==> config.mk <==
export PLATFORM = ihp-sg13g2
export DESIGN_NAME = layer_scheduler
export DESIGN_NICKNAME = d
export VERILOG_FILES = /design/src/rtl/layer_scheduler.sv
export SDC_FILE = /design/constraint.sdc
export NUM_CORES = 2
export LEC_CHECK = 0
export BUFFER_PORTS_ARGS = -buffer_cell sg13g2_buf_2
export CORE_ASPECT_RATIO = 0.9
export CORE_UTILIZATION = 41
export DETAILED_ROUTE_END_ITERATION = 6
export PLACE_DENSITY = 0.56
export SLEW_MARGIN = 20
export SYNTH_ARGS = -nofsm -noshare
export SYNTH_HDL_FRONTEND = slang
export SYNTH_SLANG_ARGS = --single-unit
==> constraint.sdc <==
create_clock -name clock -period 11 [get_ports clock]
set_input_delay 1.65 -clock clock [delete_from_list [all_inputs] [get_ports clock]]
set_output_delay 1.65 -clock clock [all_outputs]
set_load 0.1 [all_outputs]
==> src/rtl/layer_scheduler.sv <==
// Time-multiplexed fully connected layer: one shared MAC walks every neuron, then applies bias and ReLU.
// Optional build macro LAYER_SCHEDULER_SATURATE_EN clamps results instead of truncating them.
module layer_scheduler #(
  parameter int unsigned DATA_WIDTH  = 32,
  parameter int unsigned NUM_INPUTS  = 16,
  parameter int unsigned NUM_NEURONS = 8
) (
  input  logic                                                   clock,
  input  logic                                                   reset,
  input  logic                                                   input_ready,
  input  logic [NUM_INPUTS-1:0][DATA_WIDTH-1:0]                  inputs,
  output logic                                                   weight_rd_en,
  output logic [$clog2(NUM_NEURONS*NUM_INPUTS)-1:0]              weight_addr,
  input  logic signed [DATA_WIDTH-1:0]                           weight_data,
  output logic [(NUM_NEURONS > 1 ? $clog2(NUM_NEURONS) : 1)-1:0] bias_addr,
  input  logic signed [DATA_WIDTH-1:0]                           bias_data,
  output logic [NUM_NEURONS-1:0][DATA_WIDTH-1:0]                 outputs,
  output logic                                                   output_ready,
  output logic                                                   busy
);

  localparam int unsigned WAW = $clog2(NUM_NEURONS * NUM_INPUTS);
  localparam int unsigned NW  = (NUM_NEURONS > 1) ? $clog2(NUM_NEURONS) : 1;
  localparam int unsigned KW  = $clog2(NUM_INPUTS);
  localparam int unsigned PW  = 2 * DATA_WIDTH;
  localparam int unsigned AW  = PW + KW + 1;

  typedef enum logic [2:0] {
    StIdle,
    StFetch,
    StMac,
    StActivate,
    StDone
  } state_e;

  state_e                                 state_q, state_d;
  logic [NW-1:0]                          neuron_q, neuron_d;
  logic [KW-1:0]                          k_q, k_d;
  logic signed [AW-1:0]                   acc_q, acc_d;
  logic [NUM_INPUTS-1:0][DATA_WIDTH-1:0]  in_q, in_d;
  logic [NUM_NEURONS-1:0][DATA_WIDTH-1:0] out_q, out_d;
  logic [WAW-1:0]                         waddr_q, waddr_d;

  logic [WAW-1:0]        base_addr;
  logic signed [PW-1:0]  prod;
  logic [AW-1:0]         r_sum;
  logic [AW-1:0]         r_relu;
  logic [DATA_WIDTH-1:0] r_narrow;

  assign base_addr = WAW'(neuron_q) * WAW'(NUM_INPUTS);
  assign prod      = PW'($signed(in_q[k_q])) * PW'(weight_data);
  assign r_sum     = acc_q + {{(AW-DATA_WIDTH){bias_data[DATA_WIDTH-1]}}, bias_data};
  assign r_relu    = r_sum[AW-1] ? '0 : r_sum;

`ifdef LAYER_SCHEDULER_SATURATE_EN
  // r_relu is non-negative, so any set bit at DATA_WIDTH-1 or above means it exceeds the max.
  assign r_narrow = (|r_relu[AW-1:DATA_WIDTH-1]) ? {1'b0, {(DATA_WIDTH-1){1'b1}}}
                                                  : DATA_WIDTH'(r_relu);
`else
  assign r_narrow = DATA_WIDTH'(r_relu);
`endif

  always_comb begin
    state_d      = state_q;
    neuron_d     = neuron_q;
    k_d          = k_q;
    acc_d        = acc_q;
    in_d         = in_q;
    out_d        = out_q;
    weight_rd_en = 1'b0;
    weight_addr  = waddr_q;

    unique case (state_q)
      StIdle: begin
        if (input_ready) begin
          in_d     = inputs;
          neuron_d = '0;
          state_d  = StFetch;
        end
      end
      StFetch: begin
        weight_rd_en = 1'b1;
        weight_addr  = base_addr;
        acc_d        = '0;
        k_d          = '0;
        state_d      = StMac;
      end
      StMac: begin
        acc_d = acc_q + {{(AW-PW){prod[PW-1]}}, prod};
        if (k_q != KW'(NUM_INPUTS - 1)) begin
          // Prefetch the next weight so it arrives exactly when k advances.
          weight_rd_en = 1'b1;
          weight_addr  = base_addr + WAW'(k_q) + WAW'(1);
          k_d          = k_q + KW'(1);
        end else begin
          state_d = StActivate;
        end
      end
      StActivate: begin
        out_d[neuron_q] = r_narrow;
        if (neuron_q == NW'(NUM_NEURONS - 1)) begin
          state_d = StDone;
        end else begin
          neuron_d = neuron_q + NW'(1);
          state_d  = StFetch;
        end
      end
      StDone: begin
        state_d = StIdle;
      end
      default: begin
        state_d = StIdle;
      end
    endcase

    waddr_d = weight_addr;
  end

  always_ff @(posedge clock or negedge reset) begin
    if (!reset) begin
      state_q  <= StIdle;
      neuron_q <= '0;
      k_q      <= '0;
      acc_q    <= '0;
      in_q     <= '0;
      out_q    <= '0;
      waddr_q  <= '0;
    end else begin
      state_q  <= state_d;
      neuron_q <= neuron_d;
      k_q      <= k_d;
      acc_q    <= acc_d;
      in_q     <= in_d;
      out_q    <= out_d;
      waddr_q  <= waddr_d;
    end
  end

  assign bias_addr    = neuron_q;
  assign outputs      = out_q;
  assign output_ready = (state_q == StDone);
  assign busy         = (state_q != StIdle);

endmodule

## Word-level counts from Yosys, hierarchy flattened

Cells that the tools add are included.
Widths: inputs -> output; s select.

- Register bits after elaboration: 854
- Bits of input ports: 579
- Output and inout port bits: 269
- Word-level logic and storage cells: 78

- Add/subtract/negate cells: 6
- $mul: 1
- Order comparisons: 3
- Equality and inequality tests: 10
- Multiplexer cells: 20
- Reduce and logical (&&, ||, !) cells: 9

Operators with widths:

| kind | number |
|---|---|
| $bwmux 256 | 1 |
| $add 69x69->69 | 2 |
| $pmux 69 s2 | 1 |
| $bmux 32 s4 | 1 |
| $demux 32 s3 | 1 |
| $mux 32 | 3 |
| $mul 32x32->64 | 1 |
| $mux 3 | 5 |
| $pmux 7 s2 | 1 |
| $pmux 3 s4 | 1 |
| $ne 2x2->1 const B | 4 |
| $pmux 4 s2 | 1 |
| $add 7x1->7 const B | 1 |
| $add 7x4->7 | 1 |
| $mux 7 | 1 |
| $eq 3x2->1 const B | 2 |
| $eq 3x3->1 const B | 2 |
| $pmux 3 s2 | 1 |
| $reduce_and 2->1 | 3 |
| $lt 4x5->1 const B | 1 |
| $add 4x1->4 const B | 1 |
| $lt 3x4->1 const B | 1 |
| $mux 4 | 1 |
| $ne 4x4->1 const B | 1 |
| 10 further kinds | 11 |

## Depth between registers and ports, before layout

- Depth in word-level cells: 5
- Gate-level depth with buffers: 77
- Mapped depth without buffers: 54

## Worst setup path before layout

Ideal clock, no wire load.

- Path kind: input-to-reg
- Start point: in weight_data[5]
- End point: reg acc_q[68]
- Library setup time: 0.119 ns
- Arrival: 8.737 ns
- Data required time: 10.881 ns
- Slack: 2.145 ns
- Cell stages on the path: 70
- Buffers on the path: 17
- Path through: buf_2 inv_1 buf_2 nor2_1 buf_2 a22oi_1 buf_1 a21o_1 a21o_1 buf_1 and2_1 buf_1 xnor2_1 or3_1 buf_1 and3_1 or3_1 buf_2 [... 34 more ...] o21ai_1 and3_2 a221oi_1 or3_1 a221oi_1 buf_4 nor2_2 o21ai_1 a21oi_1 o21ai_1 a21o_2 a21oi_2 o21ai_1 a21oi_1 nand2b_1 a221oi_1 mux2_1 nand3_1

- Longest elaborated chain between the ends: 3

RTL lines:

| element | RTL line | RTL |
|---|---|---|
| from (decl) | 14 | `input logic signed [DATA_WIDTH-1:0] weight_data,` |
| $mul 32x32->64 | 51 | `assign prod = PW'($signed(in_q[k_q])) * PW'(weight_data);` |
| $add 69x69->69 | 89 | `acc_d = acc_q + {{(AW-PW){prod[PW-1]}}, prod};` |
| $pmux 69 s2 | 73 | `unique case (state_q)` |
| to (signal assigned) | 124 | `acc_q <= '0;` |
| to (signal assigned) | 132 | `acc_q <= acc_d;` |
| to (decl) | 39 | `logic signed [AW-1:0] acc_q, acc_d;` |

Every way passes these cells.
A chain may end at the register's enable or synchronous reset.

## Final worst setup path

- Start point: in weight_data[8]
- End point: reg acc_q[68]

The elaborated chain is that of the path after synthesis.

==> impl_metrics.env <==
export IMPL_ys_seq_area_share_pct=22.4
export IMPL_wl_metal3_um=262000
export IMPL_area_growth_pct=3.34
export IMPL_finClkSkew_ns=0.0320
export IMPL_core_um2=454000
export IMPL_std_cell_rows=169
export IMPL_die_w_um=747
export IMPL_final_setup_worst_slack_ns=0.723
export IMPL_netlist_area_um2=187000
export IMPL_hold_viol_final=0
export IMPL_timing_final_crit_share_pct=93.4
export IMPL_grt_max_degree=17
export IMPL_syn_inst=14570
export IMPL_hold_buffers=0
export IMPL_cap_violations=0
export IMPL_dp_cells=14796
export IMPL_path_common_cell="xnor2_1"
export IMPL_routed_wl_um=553000
export IMPL_tightest_slew_ns=0.934
export IMPL_detailed_place_hpwl_um=474000
export IMPL_place_congestion=0.661
export IMPL_insertion_delay_ns=0.41
export IMPL_yosysMostFrequentCell="nand2_1"
export IMPL_grt_pass1_vias=98094
export IMPL_clock_root_buffer="buf_16"
export IMPL_holdCritPathClass="flip-flop to flip-flop"
export IMPL_drt_iter0_markers=7598
export IMPL_fmax_ghz=0.0973
export IMPL_critPathRequiredTime_ns=11.28
export IMPL_htreeDepth=4
export IMPL_layout_min_cycle_time_ns=10.28
export IMPL_synth_nets=15149
export IMPL_critical_path_startpoint_type="primary input"
export IMPL_stdcell_area_um2=193000
export IMPL_cts_tree="built"
export IMPL_wire_per_inst_um=36.7
export IMPL_fillers=28813
export IMPL_antenna_found_initial=6
export IMPL_die_h_um=676
export IMPL_relSlewSlack_pct=62.8
export IMPL_place_ws_ns=0.175
export IMPL_final_util_pct=42.5
export IMPL_track_usage_pct=13.5
export IMPL_io_buffers=847
export IMPL_viasPerCell=6.73
export IMPL_violations="max-fanout violations"
export IMPL_ys_types=45
export IMPL_fin_cells=15066
export IMPL_setup_viol=0
export IMPL_taps=0
export IMPL_avgSynthCellArea_um2=12.8
export IMPL_yosysTopAreaCell="dfrbpq_1"
export IMPL_synth_common_cells="nand2_1, xnor2_1, o21ai_1, buf_1, nor2_1"
export IMPL_grt_ovfl_total=0
export IMPL_ios=848
export IMPL_start_util_pct=41.1
export IMPL_clk_pin_slew_worst_paths_ns=0.03
export IMPL_slew_violations=0
export IMPL_slowest_stage="xor2_1"
export IMPL_ys_flop_type="dfrbpq_1"
export IMPL_synth_area_leaders="dfrbpq_1, xnor2_1, mux2_1"
export IMPL_cts_sinks=854
export IMPL_drv_fanout=2
export IMPL_nets=15639
export IMPL_wl_metal4_um=43200
export IMPL_crit_fanout=8
export IMPL_synth_top_cell_area_share_pct=22.4
export IMPL_grt_pass1_wl_um=773000
export IMPL_die_area_um2=504000
export IMPL_end_kind="flip-flop"
export IMPL_wl_metal2_um=242000
export IMPL_place_area_um2=186000
export IMPL_critPathKind="primary input to flip-flop"
export IMPL_cp_slowest_stage_delay_ns=0.37
export IMPL_synth_warning_count=1
export IMPL_clockBufferDepth=3
export IMPL_ys_ff_latch=854
export IMPL_drc=0
export IMPL_numCtsBuffers=125
export IMPL_antenna_left=0
export IMPL_arrival_ns=10.56
export IMPL_drive_gt1_share_pct=8.55
export IMPL_first_pass_iters=5
export IMPL_vias=101458
export IMPL_status="complete, but fails checks"
==> final timing paths <==
path                       slack (ns)           end           start  depth (start not counted)
hold / removal                   0.28   outputs[35]     outputs[35]                          2
min in group asynchronous        1.70      in_q[95]           reset                          2
hold reg to reg                  0.28   outputs[35]     outputs[35]                          2
setup / recovery                 0.72     acc_q[68]  weight_data[8]                         59
max in group asynchronous        7.27  outputs[172]           reset                         11
setup reg to reg                 0.88     acc_q[68]          k_q[2]                         65
==> per-stage QoR <==
stage | hold WS (ns) | setup TNS (ns)
2_1_floorplan | 0.299 | 0
4_1_cts | 0.282 | 0
3_3_place_gp | 0.270 | 0
6_report | 0.279 | 0
3_5_place_dp | 0.275 | 0
5_1_grt | 0.293 | -0.0114
==> cell families after synthesis <==
family	after synthesis	share of synthesized area (%)
multiplexers	843	8.77
flip-flops	854	22.4
AO/OA/AOI/OAI	3246	17.5
XOR/XNOR	2204	17.1
buffers and inverters	2235	10.9
AND/OR/NAND/NOR	5188	23.3
==> routing by layer <==
| layer | global-route usage [%] | up-vias | part of all wire [%] |
|---|---|---|---|
| Metal4 | 1.84 | 377 | 7.8 |
| Metal1 | - | 50145 | - |
| Metal5 | 0.357 | - | 1.1 |
| Metal3 | 23.6 | 3696 | 47 |
| Metal2 | 28.5 | 47240 | 44 |
==> cell usage in the layout, fill, tap and decap left out, types with 47 or more instances in the layout <==
cell type  count
dfrbpq_1     852
a22oi_1      458
inv_1        318
nand4_1      189
and2_1       302
a21oi_1      844
buf_1       1274
nand2_1     1879
or2_1        218
xnor2_1     1646
a221oi_1     191
nor2b_1      179
nor3_1       181
o21ai_1     1358
nand3_1      398
xor2_1       558
and3_1        68
a21o_1       351
buf_16       130
nor2_1      1148
nand2b_1     298
or3_1         58
mux2_1       780
mux4_1        55
nor4_1        66
buf_2        953
and4_1        47
==> sequential cells by signal, summed over array words and instances (netlist names) <==
name,cells
in_q,512
outputs,256
acc_q,69
waddr_q,7
k_q,4
bias_addr,3
state_q,3
==> critical path, delay by kind of cell <==
kind,cells,cell delay (ns)
buffers and inverters,9,1.37
AOI/OAI and AO/OA,24,3.27
xor gates and xnor gates,12,2.51
and+or+nand+nor,13,1.57
muxes,1,0.15
==> layout make-up <==
cell class	count	area (um2)	area share (%)
Antenna cell	2	10.9	0.00564
Clock buffer	130	5900	3.05
Clock inverter	1	10.9	0.00564
Inverter	329	1820	0.941
Multi-Input combinational cell	11481	125000	64.6
Sequential cell	854	41800	21.7
Timing Repair Buffer	2269	18700	9.70
==> what timing repair did <==
item	4_1_cts	5_1_grt
setup buffers	0	137
resized for setup	0	53
endpoints found under the setup margin	0	8
Power is not shown: default switching activity piles up to over one toggle a cycle in this logic, so the estimate is an artifact.
